[src/rtl/bus_conflict_table_nway_if.sv]
// Bus bundle for the N-way conflict table: lookup, increment and decrement
// channels plus status outputs.
interface bus_conflict_table_nway_if #(
    parameter int BLOCK_ADDR_WIDTH = 29,
    parameter int MAX_OUTSTANDING  = 8
);
    localparam int OUT_WIDTH = $clog2(MAX_OUTSTANDING + 1);

    logic                        chk_valid;
    logic [BLOCK_ADDR_WIDTH-1:0] chk_addr;
    logic                        chk_resp_valid;
    logic                        chk_conflict;
    logic                        inc_valid;
    logic [BLOCK_ADDR_WIDTH-1:0] inc_addr;
    logic                        inc_ready;
    logic                        dec_valid;
    logic [BLOCK_ADDR_WIDTH-1:0] dec_addr;
    logic [OUT_WIDTH-1:0]        outstanding;
    logic                        underflow_err;

    modport master (
        output chk_valid, chk_addr, inc_valid, inc_addr, dec_valid, dec_addr,
        input  chk_resp_valid, chk_conflict, inc_ready, outstanding, underflow_err
    );

    modport slave (
        input  chk_valid, chk_addr, inc_valid, inc_addr, dec_valid, dec_addr,
        output chk_resp_valid, chk_conflict, inc_ready, outstanding, underflow_err
    );
endinterface

[src/rtl/bus_conflict_table_nway.sv]
// N-way skewed counting conflict table: per-way saturating counters tracking
// in-flight dbus transactions, with a 1-cycle pipelined conflict lookup.
module bus_conflict_table_nway #(
    parameter int BLOCK_ADDR_WIDTH = 29,
    parameter int NUM_SETS         = 8,
    parameter int NUM_WAYS         = 2,
    parameter int COUNT_WIDTH      = 2,
    parameter int MAX_OUTSTANDING  = 8
) (
    input  logic                      CLK,
    input  logic                      RST,
    bus_conflict_table_nway_if.slave  bus
);
    localparam int unsigned IDX = $clog2(NUM_SETS);
    localparam int          OW  = $clog2(MAX_OUTSTANDING + 1);
    localparam logic [OW-1:0] OUT_MAX = OW'(MAX_OUTSTANDING);

    logic [COUNT_WIDTH-1:0] cnt [NUM_WAYS][NUM_SETS];

    logic [NUM_WAYS-1:0] chk_nz;
    logic [NUM_WAYS-1:0] inc_sat;
    logic [NUM_WAYS-1:0] dec_nz;

    logic          inc_acc;
    logic          dec_acc;
    logic          dec_bad;
    logic          chk_resp_q;
    logic          chk_conflict_q;
    logic [OW-1:0] outstanding_q;
    logic          underflow_q;

    // Way 0 uses the low index bits directly; way w XORs them with the w-th
    // index-wide slice so aliases in one way rarely alias in the others.
    function automatic logic [IDX-1:0] idx_of(input logic [BLOCK_ADDR_WIDTH-1:0] a,
                                              input int unsigned w);
        logic [BLOCK_ADDR_WIDTH-1:0] sh;
        sh = a >> (w * IDX);
        idx_of = (w == 0) ? a[IDX-1:0] : (a[IDX-1:0] ^ sh[IDX-1:0]);
    endfunction

    for (genvar w = 0; w < NUM_WAYS; w++) begin : g_way
        logic [IDX-1:0] ci;
        logic [IDX-1:0] ii;
        logic [IDX-1:0] di;

        assign ci = idx_of(bus.chk_addr, w);
        assign ii = idx_of(bus.inc_addr, w);
        assign di = idx_of(bus.dec_addr, w);

        assign chk_nz[w]  = (cnt[w][ci] != '0);
        assign inc_sat[w] = (cnt[w][ii] == '1);
        assign dec_nz[w]  = (cnt[w][di] != '0);

        for (genvar s = 0; s < NUM_SETS; s++) begin : g_set
            logic                   up;
            logic                   dn;
            logic [COUNT_WIDTH-1:0] c;

            assign up = inc_acc && (ii == IDX'(s));
            assign dn = dec_acc && (di == IDX'(s));
            assign cnt[w][s] = c;

            // Inc and dec landing on the same counter cancel out.
            always_ff @(posedge CLK or posedge RST) begin
                if (RST) begin
                    c <= '0;
                end else if (up && !dn) begin
                    c <= c + 1'b1;
                end else if (dn && !up) begin
                    c <= c - 1'b1;
                end
            end
        end
    end

    assign bus.inc_ready = (outstanding_q != OUT_MAX) && !(|inc_sat);
    assign inc_acc       = bus.inc_valid && bus.inc_ready;
    assign dec_acc       = bus.dec_valid && (&dec_nz);
    assign dec_bad       = bus.dec_valid && !(&dec_nz);

    always_ff @(posedge CLK or posedge RST) begin
        if (RST) begin
            chk_resp_q     <= 1'b0;
            chk_conflict_q <= 1'b0;
            outstanding_q  <= '0;
            underflow_q    <= 1'b0;
        end else begin
            chk_resp_q <= bus.chk_valid;
            if (bus.chk_valid) begin
                chk_conflict_q <= &chk_nz;
            end
            if (inc_acc && !dec_acc) begin
                outstanding_q <= outstanding_q + 1'b1;
            end else if (dec_acc && !inc_acc) begin
                outstanding_q <= outstanding_q - 1'b1;
            end
            if (dec_bad) begin
                underflow_q <= 1'b1;
            end
        end
    end

    assign bus.chk_resp_valid = chk_resp_q;
    assign bus.chk_conflict   = chk_conflict_q;
    assign bus.outstanding    = outstanding_q;
    assign bus.underflow_err  = underflow_q;
endmodule
[src/flat_wrapper.sv]
// flat-port wrapper written by rule: the top's interface ports become plain ports
module bus_conflict_table_nway_flat 
#(
    parameter int BLOCK_ADDR_WIDTH = 29,
    parameter int NUM_SETS         = 8,
    parameter int NUM_WAYS         = 2,
    parameter int COUNT_WIDTH      = 2,
    parameter int MAX_OUTSTANDING  = 8
)
  (CLK, RST, bus_chk_valid, bus_chk_addr, bus_inc_valid, bus_inc_addr, bus_dec_valid, bus_dec_addr, bus_chk_resp_valid, bus_chk_conflict, bus_inc_ready, bus_outstanding, bus_underflow_err);
  bus_conflict_table_nway_if #(.BLOCK_ADDR_WIDTH(BLOCK_ADDR_WIDTH), .MAX_OUTSTANDING(MAX_OUTSTANDING)) bus_i ();
  input  logic CLK;
  input  logic RST;
  input wire logic [$bits(bus_i.chk_valid)-1:0] bus_chk_valid;
  input wire logic [$bits(bus_i.chk_addr)-1:0] bus_chk_addr;
  input wire logic [$bits(bus_i.inc_valid)-1:0] bus_inc_valid;
  input wire logic [$bits(bus_i.inc_addr)-1:0] bus_inc_addr;
  input wire logic [$bits(bus_i.dec_valid)-1:0] bus_dec_valid;
  input wire logic [$bits(bus_i.dec_addr)-1:0] bus_dec_addr;
  output wire logic [$bits(bus_i.chk_resp_valid)-1:0] bus_chk_resp_valid;
  output wire logic [$bits(bus_i.chk_conflict)-1:0] bus_chk_conflict;
  output wire logic [$bits(bus_i.inc_ready)-1:0] bus_inc_ready;
  output wire logic [$bits(bus_i.outstanding)-1:0] bus_outstanding;
  output wire logic [$bits(bus_i.underflow_err)-1:0] bus_underflow_err;
  assign bus_i.chk_valid = bus_chk_valid;
  assign bus_i.chk_addr = bus_chk_addr;
  assign bus_i.inc_valid = bus_inc_valid;
  assign bus_i.inc_addr = bus_inc_addr;
  assign bus_i.dec_valid = bus_dec_valid;
  assign bus_i.dec_addr = bus_dec_addr;
  assign bus_chk_resp_valid = bus_i.chk_resp_valid;
  assign bus_chk_conflict = bus_i.chk_conflict;
  assign bus_inc_ready = bus_i.inc_ready;
  assign bus_outstanding = bus_i.outstanding;
  assign bus_underflow_err = bus_i.underflow_err;
  bus_conflict_table_nway #(.BLOCK_ADDR_WIDTH(BLOCK_ADDR_WIDTH), .NUM_SETS(NUM_SETS), .NUM_WAYS(NUM_WAYS), .COUNT_WIDTH(COUNT_WIDTH), .MAX_OUTSTANDING(MAX_OUTSTANDING)) u_core (.CLK(CLK), .RST(RST), .bus(bus_i));
endmodule
[config.mk]
export PLATFORM = ihp-sg13g2
export DESIGN_NAME = bus_conflict_table_nway_flat
export DESIGN_NICKNAME = d
export VERILOG_FILES = /design/src/rtl/bus_conflict_table_nway_if.sv /design/src/rtl/bus_conflict_table_nway.sv /design/src/flat_wrapper.sv
export SDC_FILE = /design/constraint.sdc
export NUM_CORES = 1
export LEC_CHECK = 0
export ABC_CLOCK_PERIOD_IN_PS = 1400
export BUFFER_PORTS_ARGS = -buffer_cell sg13g2_buf_2
export CORE_ASPECT_RATIO = 1.25
export CORE_UTILIZATION = 35
export DETAILED_ROUTE_END_ITERATION = 7
export PLACE_DENSITY = 0.58
export SLEW_MARGIN = 20
export SYNTH_ARGS = -nofsm -noshare
export SYNTH_HDL_FRONTEND = slang
export SYNTH_SLANG_ARGS = --single-unit
[constraint.sdc]
create_clock -name CLK -period 1.4 [get_ports CLK]
set_input_delay 0.21 -clock CLK [delete_from_list [all_inputs] [get_ports CLK]]
set_output_delay 0.21 -clock CLK [all_outputs]
set_load 0.02 [all_outputs]
[ihp-sg13g2_excerpts/config.mk]
# Some lines of ihp-sg13g2/config.mk
# The design's config.mk overrides what is set with ?=.
export DONT_USE_CELLS += \
sg13g2_lgcp_1 \
sg13g2_sighold \
sg13g2_slgcp_1 \
sg13g2_dfrbp_2
export IO_PLACER_V ?= Metal2
export IO_PLACER_H ?= Metal3
export CORE_MARGIN ?= 17.5
export PLACE_DENSITY ?= 0.65
export MIN_ROUTING_LAYER    ?= Metal2
export MAX_ROUTING_LAYER    ?= Metal5
[ihp-sg13g2_excerpts/tech.lef]
# Some lines of ihp-sg13g2/lef/sg13g2_tech.lef
LAYER Metal2
  TYPE ROUTING ;
  DIRECTION VERTICAL ;
  PITCH 0.48 ;
  WIDTH 0.20 ;
END Metal2
LAYER Metal3
  TYPE ROUTING ;
  DIRECTION HORIZONTAL ;
  PITCH 0.42 ;
  WIDTH 0.20 ;
END Metal3
LAYER Metal4
  TYPE ROUTING ;
  DIRECTION VERTICAL ;
  PITCH 0.48 ;
  WIDTH 0.20 ;
END Metal4
LAYER Metal5
  TYPE ROUTING ;
  DIRECTION HORIZONTAL ;
  PITCH 0.42 ;
  WIDTH 0.20 ;
END Metal5
# Some lines of ihp-sg13g2/lef/sg13g2_stdcell.lef
SITE CoreSite
  CLASS CORE ;
  SIZE 0.48 BY 3.78 ;
END CoreSite
[ihp-sg13g2_excerpts/setRC.tcl]
# Some lines of ihp-sg13g2/setRC.tcl
# Resistance in kohm and capacitance in pF, per um of wire. Final timing uses extracted values instead.
set_layer_rc -layer Metal2 -resistance 2.53519E-03 -capacitance 1.69121E-04
set_layer_rc -layer Metal3 -resistance 1.54329E-03 -capacitance 1.82832E-04
set_layer_rc -layer Metal4 -resistance 6.31424E-04 -capacitance 1.66454E-04
set_layer_rc -layer Metal5 -resistance 6.84051E-04 -capacitance 8.57431E-05
set_wire_rc -signal -resistance 2.07259E-03 -capacitance 1.73072E-04
set_wire_rc -clock -resistance 2.48603E-03 -capacitance 1.44812E-04
[ihp-sg13g2_excerpts/cells.lib]
/* An excerpt, not the whole library; the values are those that the flow read. Cells: for some kinds
   of gate, the type with the most instances after synthesis of the first run. Some cells of the
   worst setup path after synthesis of the first run are included. Delay tables are given for some
   arcs of that path, cut to the rows and columns near its slews and loads. Of an arc's conditions,
   only those that set its delay on the path are kept. The other tables are samples, cut to their
   first index points. Other cells, attributes and tables are omitted. */
/* ihp-sg13g2/lib/sg13g2_stdcell_typ_1p20V_25C.lib */
library (sg13g2_stdcell_typ_1p20V_25C) {
  delay_model : table_lookup;
  capacitive_load_unit (1,pf);
  leakage_power_unit : "1pW";
  time_unit : "1ns";
  voltage_unit : "1V";
  nom_temperature : 25;
  nom_voltage : 1.2;
  operating_conditions (sg13g2_stdcell_typ_1p20V_25C) {
    process : 1;
    temperature : 25;
    voltage : 1.2;
  }
  lu_table_template (TIMING_DELAY_7x7ds1) {
    variable_1 : input_net_transition;
    variable_2 : total_output_net_capacitance;
  }
  power_lut_template (passive_POWER_7x1ds1) {
    variable_1 : input_transition_time;
  }
  cell (sg13g2_a21oi_1) {
    area : 9.072;
    cell_leakage_power : 114.477;
    pin (Y) {
      direction : "output";
      function : "!((A1*A2)+B1)";
    }
    pin (A1) {
      direction : "input";
      capacitance : 0.00301392;
    }
    pin (A2) {
      direction : "input";
      capacitance : 0.00304949;
    }
    pin (B1) {
      direction : "input";
      capacitance : 0.00287829;
    }
  }
  cell (sg13g2_a22oi_1) {
    area : 10.8486;
    pin (Y) {
      direction : "output";
      function : "!((A1*A2)+(B1*B2))";
      timing () {
        related_pin : "A1";
        timing_sense : negative_unate;
        timing_type : combinational;
        when : "(A2 * B1)";
        cell_rise (TIMING_DELAY_7x7ds1) {
          index_1 ("0.0186, 0.0966");
          index_2 ("0.001, 0.0234, 0.039");
          values ( \
            "0.0540753, 0.18555, 0.275741", \
            "0.082028, 0.218856, 0.30942" \
          );
        }
      }
    }
    pin (A1) {
      direction : "input";
      capacitance : 0.00310361;
    }
    pin (A2) {
      direction : "input";
      capacitance : 0.00309569;
    }
    pin (B1) {
      direction : "input";
      capacitance : 0.00303787;
    }
    pin (B2) {
      direction : "input";
      capacitance : 0.00301539;
    }
  }
  cell (sg13g2_buf_2) {
    area : 9.072;
    pin (X) {
      direction : "output";
      function : "A";
      timing () {
        related_pin : "A";
        timing_sense : positive_unate;
        timing_type : combinational;
        cell_fall (TIMING_DELAY_7x7ds1) {
          index_1 ("0.0186, 0.0966");
          index_2 ("0.001, 0.0468");
          values ( \
            "0.0610477, 0.122568", \
            "0.0973287, 0.160149" \
          );
        }
      }
    }
    pin (A) {
      direction : "input";
      capacitance : 0.00261926;
    }
  }
  cell (sg13g2_buf_8) {
    area : 23.5872;
    pin (X) {
      direction : "output";
      function : "A";
      timing () {
        related_pin : "A";
        timing_sense : positive_unate;
        timing_type : combinational;
        cell_rise (TIMING_DELAY_7x7ds1) {
          index_1 ("0.0186, 0.0966");
          index_2 ("0.001, 0.1872, 0.312");
          values ( \
            "0.0558704, 0.128711, 0.172578", \
            "0.0936785, 0.167695, 0.211413" \
          );
        }
      }
    }
    pin (A) {
      direction : "input";
      capacitance : 0.00856578;
    }
  }
  cell (sg13g2_dfrbpq_1) {
    area : 48.9888;
    cell_leakage_power : 510.516;
    pin (Q) {
      direction : "output";
      function : "IQ";
    }
    pin (CLK) {
      direction : "input";
      capacitance : 0.00276968;
      internal_power () {
        rise_power (passive_POWER_7x1ds1) {
          index_1 ("0.0186, 0.0966, 0.174");
          values ( \
            "0.0110468, 0.0106605, 0.0106869" \
          );
        }
      }
    }
    pin (D) {
      direction : "input";
      capacitance : 0.00141962;
    }
    pin (RESET_B) {
      direction : "input";
      capacitance : 0.00508666;
    }
    ff (IQ,IQN) {
      clear : "RESET_B'";
      clocked_on : "CLK";
      next_state : "D";
    }
  }
  cell (sg13g2_mux2_1) {
    area : 18.144;
    pin (X) {
      direction : "output";
      function : "(!S*A0)+(S*A1)";
      timing () {
        related_pin : "S";
        timing_sense : negative_unate;
        timing_type : combinational;
        when : "(A0 * !A1)";
        cell_fall (TIMING_DELAY_7x7ds1) {
          index_1 ("0.174, 0.3294");
          index_2 ("0.001, 0.0234");
          values ( \
            "0.193266, 0.259153", \
            "0.223782, 0.289763" \
          );
        }
      }
    }
    pin (A0) {
      direction : "input";
      capacitance : 0.00278055;
    }
    pin (A1) {
      direction : "input";
      capacitance : 0.00288461;
    }
    pin (S) {
      direction : "input";
      capacitance : 0.00505031;
    }
  }
  cell (sg13g2_mux4_1) {
    area : 38.1024;
    pin (X) {
      direction : "output";
      function : "(A0*(!S0*!S1))+(A1*(S0*!S1))+(A2*(!S0*S1))+(A3*(S0*S1))";
      timing () {
        related_pin : "A2";
        timing_sense : positive_unate;
        timing_type : combinational;
        cell_fall (TIMING_DELAY_7x7ds1) {
          index_1 ("0.0186, 0.0966, 0.174");
          index_2 ("0.001, 0.0234, 0.039");
          values ( \
            "0.169884, 0.250933, 0.290518", \
            "0.201829, 0.282889, 0.322916", \
            "0.227137, 0.308401, 0.348543" \
          );
        }
      }
    }
    pin (A0) {
      direction : "input";
      capacitance : 0.0027824;
    }
    pin (A1) {
      direction : "input";
      capacitance : 0.00275974;
    }
    pin (A2) {
      direction : "input";
      capacitance : 0.00278105;
    }
    pin (A3) {
      direction : "input";
      capacitance : 0.00284281;
    }
    pin (S0) {
      direction : "input";
      capacitance : 0.00824878;
    }
    pin (S1) {
      direction : "input";
      capacitance : 0.00501805;
    }
  }
  cell (sg13g2_or3_1) {
    area : 12.7008;
    pin (X) {
      direction : "output";
      function : "(A+B+C)";
      timing () {
        related_pin : "B";
        timing_sense : positive_unate;
        timing_type : combinational;
        cell_fall (TIMING_DELAY_7x7ds1) {
          index_1 ("0.0186, 0.0966, 0.174");
          index_2 ("0.001, 0.0234, 0.039");
          values ( \
            "0.128107, 0.203094, 0.240933", \
            "0.156272, 0.231527, 0.269774", \
            "0.177169, 0.254006, 0.292505" \
          );
        }
      }
    }
    pin (A) {
      direction : "input";
      capacitance : 0.00259423;
    }
    pin (B) {
      direction : "input";
      capacitance : 0.00252763;
    }
    pin (C) {
      direction : "input";
      capacitance : 0.00240308;
    }
  }
  cell (sg13g2_xnor2_1) {
    area : 14.5152;
    cell_leakage_power : 194.767;
    pin (Y) {
      direction : "output";
      function : "!(A^B)";
    }
    pin (A) {
      direction : "input";
      capacitance : 0.00562179;
    }
    pin (B) {
      direction : "input";
      capacitance : 0.00508831;
    }
  }
  cell (sg13g2_xor2_1) {
    area : 14.5152;
    pin (X) {
      direction : "output";
      function : "(A^B)";
      timing () {
        related_pin : "A";
        timing_sense : positive_unate;
        timing_type : combinational;
        when : "!B";
        cell_rise (TIMING_DELAY_7x7ds1) {
          index_1 ("0.0186, 0.0966, 0.174");
          index_2 ("0.001, 0.0234, 0.039, 0.0648");
          values ( \
            "0.0718354, 0.20564, 0.296091, 0.445045", \
            "0.108702, 0.241829, 0.332504, 0.481608", \
            "0.133612, 0.266107, 0.356604, 0.505868" \
          );
        }
      }
    }
    pin (A) {
      direction : "input";
      capacitance : 0.00574527;
    }
    pin (B) {
      direction : "input";
      capacitance : 0.00513561;
    }
  }
}
Yosys cells after proc, flatten, opt, wreduce, memory -nomap -nowiden
Index checks and enable logic that the tools add are counted.
W data, S select, Z words.
{"block": "totals", "reg_bits": 39, "latch_bits": 0, "ramBits": 0, "mem_bits_ro": 0, "inputBits": 92, "out_inout_bits": 8, "elab_cells": 286, "n_memories": 0}
{"block": "op_classes", "add_sub_neg": 34, "n_mul": 0, "n_div": 0, "magnitude_cmp": 6, "eq_ne": 31, "n_shift": 0, "mux": 52, "n_bitwise": 9, "n_reduce_logical": 134}
{"cell": "$mux W2", "n": 44}
{"cell": "$logic_and A1 B1 Y1", "n": 70}
{"cell": "$eq A3 B3 Y1 const B", "n": 16}
{"cell": "$reduce_bool A2 Y1", "n": 21}
{"cell": "$bmux W2 S3", "n": 6}
{"cell": "$logic_not A1 Y1", "n": 36}
{"cell": "$add A2 B1 Y2 const B", "n": 16}
{"cell": "$sub A2 B1 Y2 const B", "n": 16}
{"cell": "$eq A3 B2 Y1 const B", "n": 8}
{"cell": "$ge A4 B4 Y1 const B", "n": 6}
{"cell": "$not A3 Y4", "n": 6}
{"cell": "$eq A3 B1 Y1 const B", "n": 4}
{"cell": "$logic_not A3 Y1", "n": 4}
{"cell": "$xor A3 B3 Y3", "n": 3}
{"cell": "$mux W4", "n": 2}
{"cell": "$add A4 B1 Y4 const B", "n": 1}
{"cell": "$eq A2 B2 Y1 const B", "n": 2}
{"cell": "$ne A4 B4 Y1 const B", "n": 1}
{"cell": "$reduce_and A2 Y1", "n": 2}
{"cell": "$sub A4 B1 Y4 const B", "n": 1}
{"cell": "$reduce_or A2 Y1", "n": 1}

Longest topological paths before layout
Gate-level depths: netlist of the first run.
{"block": "logic_depth", "word_depth": 15, "ltp_mapped": 9, "mapped_depth_nobuf": 6}

Worst setup path after synthesis of the first run
OpenSTA, ideal clock, no wires.
{"block": "synth_path", "path_type": "input to register", "startpoint": "in bus_inc_addr[0]", "endpoint": "reg u_core.outstanding_q[1], in the netlist u_core.bus.outstanding[1]", "setup_ns": 0.128, "arrival_ns": 1.364, "required_ns": 1.272, "setup_slack_ns": -0.092, "cell_stages": 8, "n_path_buf": 2, "cell_sequence": "buf_8 > xor2_1 > mux2_1 > mux4_1 > or3_1 > buf_2 > a22oi_1 > xnor2_1"}
{"block": "synth_via", "elab_chain_cells": 13}
{"element": "start, declared", "line": "flat_wrapper.sv:17", "rtl": "input wire logic [$bits(bus_i.inc_addr)-1:0] bus_inc_addr;"}
{"element": "$xor A3 B3 Y3", "line": "bus_conflict_table_nway.sv:38", "rtl": "idx_of = (w == 0) ? a[IDX-1:0] : (a[IDX-1:0] ^ sh[IDX-1:0]);"}
{"element": "$not A3 Y4 (implied by the code)", "line": "bus_conflict_table_nway.sv:51", "rtl": "assign inc_sat[w] = (cnt[w][ii] == '1);"}
{"element": "$bmux W2 S3", "line": "bus_conflict_table_nway.sv:51"}
{"element": "$mux W2 (implied by the code) (2 in series)", "line": "bus_conflict_table_nway.sv:51"}
{"element": "$eq A2 B2 Y1", "line": "bus_conflict_table_nway.sv:51"}
{"element": "$reduce_or A2 Y1 *", "line": "bus_conflict_table_nway.sv:76", "rtl": "assign bus.inc_ready = (outstanding_q != OUT_MAX) && !(|inc_sat);"}
{"element": "$logic_not A1 Y1 *", "line": "bus_conflict_table_nway.sv:76"}
{"element": "$logic_and A1 B1 Y1 *", "line": "bus_conflict_table_nway.sv:76"}
{"element": "$logic_and A1 B1 Y1 *", "line": "bus_conflict_table_nway.sv:77", "rtl": "assign inc_acc = bus.inc_valid && bus.inc_ready;"}
{"element": "$logic_not A1 Y1", "line": "bus_conflict_table_nway.sv:94", "rtl": "end else if (dec_acc && !inc_acc) begin"}
{"element": "$logic_and A1 B1 Y1", "line": "bus_conflict_table_nway.sv:94"}
{"element": "$reduce_bool A2 Y1 (no source line)"}
{"element": "end signal, assigned", "line": "bus_conflict_table_nway.sv:93", "rtl": "outstanding_q <= outstanding_q + 1'b1;"}
{"element": "end signal, assigned", "line": "bus_conflict_table_nway.sv:95", "rtl": "outstanding_q <= outstanding_q - 1'b1;"}
{"element": "end, declared", "line": "bus_conflict_table_nway.sv:29", "rtl": "logic [OW-1:0] outstanding_q;"}
Mark *: on every way between the ends. The rest lies on a longest branch, timed or not. The select of a mux whose other input is x is not followed.
A chain may end at the register's enable or synchronous reset.

Final worst setup path of the first run
{"block": "layout_path", "startpoint": "reg u_core.g_way[0].g_set[0].c[0]", "endpoint": "out bus_inc_ready"}
{"block": "layout_via", "elab_chain_cells": 7}
{"element": "start, declared", "line": "bus_conflict_table_nway.sv:57", "rtl": "logic [COUNT_WIDTH-1:0] c;"}
{"element": "start signal, assigned", "line": "bus_conflict_table_nway.sv:68", "rtl": "c <= c + 1'b1;"}
{"element": "start signal, assigned", "line": "bus_conflict_table_nway.sv:70", "rtl": "c <= c - 1'b1;"}
{"element": "$bmux W2 S3", "line": "bus_conflict_table_nway.sv:51"}
{"element": "$mux W2 (implied by the code) (2 in series)", "line": "bus_conflict_table_nway.sv:51"}
{"element": "$eq A2 B2 Y1", "line": "bus_conflict_table_nway.sv:51"}
{"element": "$reduce_or A2 Y1", "line": "bus_conflict_table_nway.sv:76"}
{"element": "$logic_not A1 Y1", "line": "bus_conflict_table_nway.sv:76"}
{"element": "$logic_and A1 B1 Y1", "line": "bus_conflict_table_nway.sv:76"}
{"element": "end, declared", "line": "flat_wrapper.sv:22", "rtl": "output wire logic [$bits(bus_i.inc_ready)-1:0] bus_inc_ready;"}
No other way between the ends. The select of a mux whose other input is x is not followed.

Cells and area after synthesis of the first run, for the excerpt's cell types
{"cell": "xnor2_1", "n": 40, "total_area_um2": 580.6}
{"cell": "dfrbpq_1", "n": 39, "total_area_um2": 1910.6}
{"cell": "a21oi_1", "n": 26, "total_area_um2": 235.9}
{"cell": "mux2_1", "n": 12, "total_area_um2": 217.7}
{"cell": "mux4_1", "n": 9, "total_area_um2": 342.9}
{"cell": "xor2_1", "n": 8, "total_area_um2": 116.1}
{"cell": "buf_8", "n": 4, "total_area_um2": 94.3}
{"cell": "a22oi_1", "n": 4, "total_area_um2": 43.4}
{"cell": "buf_2", "n": 3, "total_area_um2": 27.2}
{"cell": "or3_1", "n": 1, "total_area_um2": 12.7}
{"cell": "types not in the excerpt (22)", "n": 200, "total_area_um2": 1859.8}
{"cell": "all cells", "n": 346, "total_area_um2": 5441.2}

Slew, load and delay along the worst setup path after synthesis of the first run
OpenSTA, ideal clock, no wires.
{"block": "synth_path_start", "path_type": "input to register", "input_arrival_ns": 0.2100}
{"cell": "buf_8", "pins": "A -> X", "edges": "rise -> rise", "input_slew_ns": 0.0000, "load_pF": 0.0309, "arc_delay_ns": 0.0585, "out_arrival_ns": 0.2685}
{"cell": "xor2_1", "pins": "A -> X", "edges": "rise -> rise", "input_slew_ns": 0.0280, "load_pF": 0.0258, "arc_delay_ns": 0.2236, "out_arrival_ns": 0.4922}
{"cell": "mux2_1", "pins": "S -> X", "edges": "rise -> fall", "input_slew_ns": 0.2380, "load_pF": 0.0088, "arc_delay_ns": 0.2287, "out_arrival_ns": 0.7208}
{"cell": "mux4_1", "pins": "A2 -> X", "edges": "fall -> fall", "input_slew_ns": 0.0514, "load_pF": 0.0121, "arc_delay_ns": 0.2235, "out_arrival_ns": 0.9443}
{"cell": "or3_1", "pins": "B -> X", "edges": "fall -> fall", "input_slew_ns": 0.0674, "load_pF": 0.0026, "arc_delay_ns": 0.1510, "out_arrival_ns": 1.0954}
{"cell": "buf_2", "pins": "A -> X", "edges": "fall -> fall", "input_slew_ns": 0.0332, "load_pF": 0.0148, "arc_delay_ns": 0.0864, "out_arrival_ns": 1.1818}
{"cell": "a22oi_1", "pins": "A1 -> Y", "edges": "fall -> rise", "input_slew_ns": 0.0361, "load_pF": 0.0051, "arc_delay_ns": 0.0847, "out_arrival_ns": 1.2665}
{"cell": "xnor2_1", "pins": "B -> Y", "edges": "rise -> rise", "input_slew_ns": 0.0873, "load_pF": 0.0014, "arc_delay_ns": 0.0977, "out_arrival_ns": 1.3642}
{"block": "synth_path_end", "arrival_ns": 1.3642, "required_ns": 1.2723, "setup_slack_ns": -0.0919}

==> results_dict.tcl, run 1 <==
set metrics [dict create \
    status "finished, violations left" \
    violations "setup timing" \
    syn2layout_area_growth_pct 27.7 \
    drc_errors 0 \
    crit_fanout 2 \
    cp.required_ps 1190 \
    n_tap_cell 0 \
    drive_above_1_share_pct 25.5 \
    clock_path_buffers 2 \
    portBuffers 30 \
    tightest_slew_ps 250 \
    dieArea_um2 25600 \
    critPathArrivalTime_ps 1300 \
    coreArea_um2 15100 \
    grt_max_degree 9 \
    final_nets 575 \
    cts-htree-levels 3 \
    period_minus_slack_ps 1510 \
    setup_ws_ps -112 \
    totalWireLength_um 12100 \
    pwr-share-clk_pct 10.0 \
    finClkSkew_ps 9.54 \
    max_freq_mhz 661 \
    irDropWorstVdd_v 0.00707 \
    cts-root-buf "buf_4" \
    final_util_pct 46.0 \
    drt_pass1_iterations 4 \
    drv_fanout 0 \
    cts_num_sinks 39 \
    grt_overflow_total 0 \
    worstReg2RegStart "u_core.g_way[0].g_set[2].c[0]" \
    clk_pin_slew_worst_paths_ps 40 \
    dpl.hpwl_um 9680 \
    path_class "flop to output pin" \
    avgSynthCellArea_um2 15.7 \
    p_leak_nw 543 \
    cts_buffers 9 \
    fill_cells 929 \
    most-common-layout-cells "74 x buf_1, 52 x buf_2, 40 x xnor2_1" \
    grt_setup_unrepaired "true" \
    cap_violations 0 \
    setup_viol 19 \
    wl_metal4_um 870 \
    yosysWarnings 1 \
    crit_path_end_kind "output pin" \
    fin_setup_tns_ps -718 \
    cts_tree "done" \
    vias 2969 \
    timing.reg2reg.setup_slack_ps -80 \
    gp_congestion 0.467 \
    dr_wl_metal3_um 4320 \
    track_usage_pct 6.57 \
    wl_metal2_um 6880 \
    die_w_um 147 \
    grt_pass1_wl_um 18800 \
    maxSlewHeadroom_pct 90.0 \
    ys.flop_type "dfrbpq_1" \
    vias_per_cell 6.16 \
    syn_area_um2 5440 \
    grt_pass1_vias 2890 \
    power_frac_seq_pct 46.3 \
    final_common_cell "buf_1" \
    multi_input_comb_area_um2 3320 \
    cts_hold_buf 0 \
    hold_start "bus_chk_valid" \
    hold_class "primary input to flop" \
    synth_nets 438 \
    comb_power_share_pct 43.6 \
    drt_iter0_drc 316 \
    maxSlewViolCount 0 \
    std_cell_rows 36 \
    syn_inst 346 \
    synth-seq-cells 39 \
    synth_cell_type_count 32 \
    final_antenna_net_count 0 \
    switchingPower_mw 1.56 \
    die_h_um 174 \
    ys_seq_area_share_pct 35.1 \
    place_inst 445 \
    seqCellArea_um2 1930 \
    layoutNonFillerInstCount 482 \
    swShare_pct 31.1 \
    io_pins 100 \
    p_int_mw 3.46 \
    critPathLaunchType "flop" \
    clk_latency_ps 240 \
    cp-startpoint "u_core.g_way[0].g_set[0].c[0]" \
    power_density_nw_per_um2 722 \
    antenna_found_initial 0 \
    fin_crit_sh_pct 108 \
    initial_core_util_pct 36.1 \
    wire_per_inst_um 25.1 \
    final-hold-violation-count 0 \
    antennaDiodeCount 0 \
]
-- power groups by stage --
stage          clock network [mW]  logic (mW)  registers, mW
2_1_floorplan                   0        1.35           2.32
3_3_place_gp                    0        1.90           2.32
3_5_place_dp                    0        1.95           2.33
4_1_cts                     0.521        2.04           2.32
5_1_grt                     0.575        2.41           2.37
6_report                    0.503        2.19           2.33
-- sequential cells by signal (all words and copies together), names as in the netlist --
signal                     cells
u_core.g_way.g_set.c          32
u_core.bus.outstanding         4
u_core.bus.chk_conflict        1
u_core.bus.chk_resp_valid      1
u_core.bus.underflow_err       1
-- routing by layer --
metal   share of wire, %  track usage [%]
Metal4               7.2            0.500
Metal5              0.12                0
Metal3                36             8.54
Metal2                57             18.5
-- repair_timing --
item,4_1_cts,5_1_grt
pin swaps,23,27
endpoints found under the setup margin,24,37
setup buffers,13,14
gates resized for setup,21,29
-- cell type report --
type / count / area share [%]
inverters: 16 / 1.25
flip-flops and latches: 39 / 27.8
repair buffers: 148 / 21.3
clock inverters: 1 / 0.0783
clock buffers: 9 / 1.88
multi-input cells: 269 / 47.8
-- worst max-delay path, cell delays in order, from the launching register on --
cell	delay, ps
dfrbpq_2	190
nand3b_1	110
a21o_1	130
a221oi_1	170
buf_2	130
buf_8	80
buf_16	60
nand2b_1	70
nor2_2	30
buf_2	100
-- Yosys cell counts (8+ instances only) --
library cell / count / area share (%)
xnor2_1: 40 / 11
dfrbpq_1: 39 / 35
a21oi_1: 26 / 4.3
nor3_1: 24 / 4.0
nor2_1: 23 / 3.1
nand3_1: 20 / 3.3
inv_1: 16 / 1.6
and2_1: 15 / 2.5
nor4_1: 13 / 2.6
or2_1: 13 / 2.2
mux2_1: 12 / 4.0
o21ai_1: 12 / 2.0
buf_1: 11 / 1.5
mux4_1: 9 / 6.3
nand2_1: 9 / 1.2
nand4_1: 8 / 1.6
xor2_1: 8 / 2.1
-- worst paths after layout --
kind,end,depth (start not counted)
max in group asynchronous,u_core.g_way[1].g_set[5].c[1],3
min in group asynchronous,u_core.g_way[1].g_set[2].c[1],2
min,u_core.bus.chk_resp_valid,1
max,bus_inc_ready,9
max reg2reg,u_core.bus.outstanding[1],10
min reg2reg,u_core.bus.underflow_err,1
-- cell families after synthesis --
family	after synthesis	share of synthesized area (%)
simple gates	152	26.8
xor+xnor	48	12.8
flops	39	35.1
compound gates	48	8.63
mux	21	10.3
buf+inv	38	6.37
-- per-stage QoR --
stage	hold WS [ps]	area, um^2	setup WS [ps]	power [mW]
CTS	53.8	6640	-139	4.88
detailed placement	276	6270	-354	4.28
global placement	272	6260	-206	4.22
floorplan	242	5490	-66.1	3.68
global route	30.5	6950	-229	5.35
finish	70.8	6950	-112	5.02
Note: power is estimated with default switching activity, not from simulation.
==> run 2: changes to the inputs <==
CORE_MARGIN = 25   (was default)
==> run 2 against run 1 <==
The run still ends with setup timing unresolved. Combinational power hardly changed. Largest power group unchanged. First-iteration DRC count is 44% lower. Non-clock buffer count is 14 higher.
==> results_dict.tcl, run 2 (synthesis results as in run 1) <==
set metrics [dict create \
    post-place-ws_ps -301 \
    drive_above_1_share_pct 27.4 \
    grt_max_degree 9 \
    cpLargestDelayFamily "simple AND/OR/NAND/NOR gates" \
    drt_pass1_iterations 4 \
    cap_violations 0 \
    drt_iter0_drc 178 \
    max_flop_register "u_core.g_way.g_set.c" \
    power_density_nw_per_um2 724 \
    final_common_cell "buf_1" \
    p_leak_nw 542 \
    final_nets 589 \
    drv_fanout 0 \
    critPathLaunchType "flop" \
    track_usage_pct 5.48 \
    vias_per_cell 6.05 \
    syn2layout_area_growth_pct 28.7 \
    reg2reg_to "u_core.g_way[1].g_set[7].c[1]" \
    grt_pass1_vias 2855 \
    maxSlewViolCount 0 \
    finClkSkew_ps 6.57 \
    cp_num_buf_inv 2 \
    most-common-layout-cells "86 x buf_1, 60 x buf_2, 40 x xnor2_1" \
    hold_start "bus_chk_valid" \
    largest_reg_flops 32 \
    coreArea_um2 15100 \
    grt_overflow_total 0 \
    portBuffers 30 \
    path_class "flop to flop" \
    cts_hold_buf 0 \
    reg2reg_depth 8 \
    dpl.hpwl_um 9780 \
    fin_crit_sh_pct 102 \
    io_pins 100 \
    grt_pass1_wl_um 18800 \
    final_area_um2 7000 \
    wire_per_inst_um 25.2 \
    clk_latency_ps 230 \
    timing.reg2reg.setup_slack_ps -30 \
    cts-root-buf "buf_4" \
    max_freq_mhz 699 \
    setup_viol 6 \
    clk_pin_slew_worst_paths_ps 40 \
    vias 3001 \
    cts_num_sinks 39 \
    period_minus_slack_ps 1430 \
    min_path_cells 1 \
    p_total_mw 5.07 \
    fill_cells 922 \
    n_tap_cell 0 \
    antenna_found_initial 0 \
    worstPathCellList "buf_1, nor2_1, mux4_1, a21oi_2, nand3_1, buf_4, nor4_1, nor3_1" \
    drc_errors 0 \
    crit_path_end_kind "flop" \
    hold_class "primary input to flop" \
    critPathArrivalTime_ps 1540 \
    cts_tree "done" \
    wl_metal2_um 7320 \
    worst_hold_slack_ps 78.5 \
    tightest_slew_ps 283 \
    violations "setup timing" \
    post_dp_cell_area_um2 6270 \
    status "finished, violations left" \
    wl_metal4_um 597 \
    antennaDiodeCount 0 \
    std_cell_rows 36 \
    final_util_pct 46.4 \
    irDropWorstVdd_v 0.0102 \
    gp_congestion 0.505 \
    cts-htree-levels 3 \
    die_w_um 162 \
    die_h_um 189 \
    cp.required_ps 1510 \
    worst_path_max_delay_cell "mux4_1" \
    clock_path_buffers 2 \
    worstReg2RegStart "u_core.g_way[0].g_set[2].c[1]" \
    setup_ws_ps -31.3 \
    final_antenna_net_count 0 \
    totalWireLength_um 12500 \
    dieArea_um2 30600 \
    final-hold-violation-count 0 \
    grt_setup_unrepaired "true" \
    critPathMaxStageDelay_ps 210 \
    dr_wl_metal3_um 4570 \
    crit_fanout 8 \
    cts_buffers 9 \
    initial_core_util_pct 36.1 \
    maxSlewHeadroom_pct 88.7 \
    min_to "u_core.bus.chk_resp_valid" \
]
run 2: timing repair:
| action | 4_1_cts | 5_1_grt |
|---|---|---|
| pin swaps | 7 | 21 |
| endpoints found under the setup margin | 7 | 37 |
| setup buffers | 9 | 27 |
| resized for setup | 10 | 48 |
run 2: metrics by stage:
step / instances / TNS [ps]
final: 496 / -79.7
after global routing: 496 / -2060
after CTS: 469 / -27.5
after detailed placement: 450 / -6110
after global placement: 450 / -5540
after floorplan: 346 / -598
run 2: layer usage:
metal	global-route usage (%)	vias up	part of all wire, %
Metal1	-	1560	-
Metal2	15.2	1359	59
Metal3	7.39	82	37
Metal4	0.293	0	4.8
Metal5	0	-	0
run 2: how the worst max path moves through the flow:
stage | from | end | slack, ps | cells after the start
final | u_core.g_way[0].g_set[2].c[1] | u_core.g_way[1].g_set[7].c[1] | -30 | 8
after global routing | u_core.g_way[0].g_set[0].c[0] | u_core.g_way[1].g_set[6].c[1] | -110 | 8
after CTS | u_core.g_way[0].g_set[0].c[1] | bus_inc_ready | -20 | 7
after detailed placement | bus_inc_addr[0] | u_core.g_way[1].g_set[1].c[0] | -300 | 11
after global placement | bus_inc_addr[0] | u_core.g_way[1].g_set[1].c[0] | -260 | 11
after floorplan | bus_inc_addr[0] | u_core.bus.outstanding[1] | -70 | 8
run 2: area by class of cell:
class / count / area [um^2] / area share, %
clock buffers: 9 / 131 / 1.87
repair buffers: 162 / 1500 / 21.4
multi-input cells: 269 / 3340 / 47.7
flip-flops and latches: 39 / 1950 / 27.8
clock inverters: 1 / 5.44 / 0.0777
inverters: 16 / 87.1 / 1.24
run 2: report_power, final:
part | switching (mW) | total [mW] | internal, mW
Sequential | 0.225 | 2.36 | 2.13
Clock | 0.253 | 0.491 | 0.238
Combinational | 1.10 | 2.22 | 1.12
run 2: worst reg2reg max path, stage by stage, from the launching register on:
cell,delay [ps]
dfrbpq_1,180
buf_1,100
nor2_1,60
mux4_1,210
a21oi_2,180
nand3_1,180
buf_4,150
nor4_1,170
nor3_1,80
==> run 3: changes to the inputs <==
ABC_AREA = 1   (was default)
ABC_CLOCK_PERIOD_IN_PS = 1800   (was 1400)
PLACE_DENSITY = 0.56   (was 0.58)
clock period = 1.8 ns   (was 1.4 ns; I/O delays follow)
==> run 3 against run 2 <==
The run now ends clean. Worst hold slack gained 64 ps. Synthesized cell count grew 20%. Combinational power shrank 36%. Clock power shrank 20%. First-iteration DRC count grew 16%. Cell count grew 8.3%. Flip-flop and latch count is the same. Critical path type is now primary input to flop.
==> results_dict.tcl, run 3 <==
set metrics [dict create \
    n_tap_cell 0 \
    synthTopCellsByCount "66 x nand2_1, 55 x inv_1, 51 x nand3_1, 39 x dfrbpq_1, 37 x xnor2_1" \
    dr_wl_metal3_um 4660 \
    clock_path_buffers 2 \
    wl_metal4_um 598 \
    most-common-layout-cells "84 x buf_1, 61 x nand2_1, 51 x nand3_1" \
    post-place-ws_ps -238 \
    path_class "primary input to flop" \
    portBuffers 30 \
    yosysMostFrequentCell "nand2_1" \
    critPathArrivalTime_ps 1810 \
    antenna_found_initial 0 \
    largest_reg_flops 32 \
    irDropWorstVdd_v 0.00529 \
    multi_input_comb_area_um2 3060 \
    wire_per_inst_um 22.5 \
    fin_crit_sh_pct 94.1 \
    cp-startpoint "bus_inc_addr[3]" \
    setup_ws_ps 106 \
    hold_start "bus_chk_valid" \
    p_int_mw 2.58 \
    synth-seq-cells 39 \
    coreArea_um2 15000 \
    crit_path_end_kind "flop" \
    track_usage_pct 5.56 \
    syn2layout_area_growth_pct 20.5 \
    fin_setup_tns_ps 0 \
    seqCellArea_um2 1920 \
    cap_violations 0 \
    initial_core_util_pct 35.9 \
    place_inst 518 \
    period_minus_slack_ps 1690 \
    crit_fanout 5 \
    drc_errors 0 \
    syn_area_um2 5390 \
    synth_cell_type_count 29 \
    tightest_slew_ps 337 \
    final_common_cell "buf_1" \
    antennaDiodeCount 0 \
    fill_cells 984 \
    totalWireLength_um 12100 \
    final_util_pct 43.3 \
    pwr-share-clk_pct 10.3 \
    dpl.hpwl_um 9930 \
    drive_above_1_share_pct 19.2 \
    synth_nets 506 \
    synth_top_area_share_pct 35.4 \
    p_leak_nw 555 \
    maxSlewHeadroom_pct 86.5 \
    worst_hold_slack_ps 143 \
    final_antenna_net_count 0 \
    grt_pass1_vias 3028 \
    wl_metal2_um 6850 \
    ys.flop_type "dfrbpq_1" \
    vias 3034 \
    swShare_pct 32.4 \
    critPathLaunchType "primary input" \
    finClkSkew_ps 8.39 \
    setup_viol 0 \
    avgSynthCellArea_um2 13.0 \
    gp_congestion 0.490 \
    cts_num_sinks 39 \
    cts-root-buf "buf_4" \
    synth_top_cell_by_area "dfrbpq_1" \
    layoutNonFillerInstCount 537 \
    io_pins 100 \
    clk_pin_slew_worst_paths_ps 40 \
    status "finished, final reports clean" \
    cts-htree-levels 3 \
    highest_layer "Metal4" \
    grt_setup_unrepaired "false" \
    syn_inst 414 \
    ys_seq_area_share_pct 35.4 \
    maxSlewViolCount 0 \
    drv_fanout 0 \
    power_density_nw_per_um2 589 \
    cts_buffers 9 \
    max_freq_mhz 590 \
    comb_power_share_pct 37.1 \
    cp.required_ps 1910 \
    worstReg2RegStart "u_core.g_way[0].g_set[7].c[1]" \
    clk_latency_ps 240 \
    switchingPower_mw 1.24 \
    die_h_um 189 \
    drt_iter0_drc 206 \
    synth_area_leaders "dfrbpq_1 35%, xnor2_1 10%, nand2_1 8.9%, nand3_1 8.6%, a21oi_1 5.6%" \
    final-hold-violation-count 0 \
    yosysWarnings 1 \
    vias_per_cell 5.65 \
    std_cell_rows 36 \
    grt_max_degree 9 \
    drt_pass1_iterations 4 \
    cts_tree "done" \
    power_frac_seq_pct 52.6 \
    final_nets 630 \
    dieArea_um2 30400 \
    hold_class "primary input to flop" \
    grt_overflow_total 0 \
    max_flop_register "u_core.g_way.g_set.c" \
    grt_pass1_wl_um 19000 \
    die_w_um 161 \
]
## run 3: changes by cell type after synthesis, sizes merged, moves of 14 or more
cell / delta
nor3: -20
nand2: +61
nand3: +31
inv: +43
nor4: -14
## run 3: final timing paths
path,cells after the start,slack (ps),endpoint
min,1,140,u_core.bus.chk_resp_valid
max,16,110,u_core.g_way[0].g_set[0].c[1]
max reg2reg,16,170,u_core.g_way[0].g_set[7].c[1]
min reg2reg,1,290,u_core.bus.underflow_err
max in group asynchronous,4,960,u_core.bus.chk_resp_valid
min in group asynchronous,2,360,u_core.bus.underflow_err
## run 3: worst max-delay path, stage by stage
cell,delay [ps]
buf_2,80
xnor2_1,190
nand2_1,130
nor2_1,60
a21oi_1,90
nand2_2,70
nand2_1,60
nand2_2,60
nor3_2,120
buf_8,120
buf_2,80
nand3_1,90
nand2b_1,130
and2_1,90
a21oi_1,80
xnor2_1,100
## run 3: repair_timing
action	in CTS	in global routing
hold buffers	0	0
resized for setup	0	45
setup buffers	0	10
setup endpoints to repair	0	36
## run 3: area by class of cell
| cell class | instances | share of cell area, % |
|---|---|---|
| Multi-Input combinational cell | 307 | 47.0 |
| Sequential cell | 39 | 29.6 |
| Timing Repair Buffer | 122 | 15.7 |
| Inverter | 59 | 5.56 |
| Clock buffer | 9 | 2.01 |
| Clock inverter | 1 | 0.0838 |
## run 3: power groups by stage
stage	clock network (mW)	logic (mW)	registers, mW
after detailed placement	0	1.37	2.00
after CTS	0.415	1.37	1.99
after floorplan	0	0.990	1.93
after global routing	0.454	1.60	2.06
final	0.395	1.42	2.01
after global placement	0	1.34	1.99
## run 3: metrics by stage
stage / total power [mW] / instance area, um^2
finish: 3.83 / 6500
global route: 4.11 / 6500
CTS: 3.78 / 6260
detailed placement: 3.37 / 6130
global placement: 3.33 / 6130
floorplan: 2.92 / 5390
## run 3: logic make-up after synthesis
family                    share of synthesized area [%]
buffers and inverters                              9.62
DFF                                                35.4
xor gates and xnor gates                           12.9
and+or+nand+nor                                    29.9
AOI/OAI and AO/OA                                  12.1
## run 3: per-layer routing
| layer | global-route usage (%) | vias up |
|---|---|---|
| Metal5 | 0 | - |
| Metal1 | - | 1634 |
| Metal3 | 7.98 | 77 |
| Metal2 | 15.0 | 1323 |
| Metal4 | 0 | 0 |
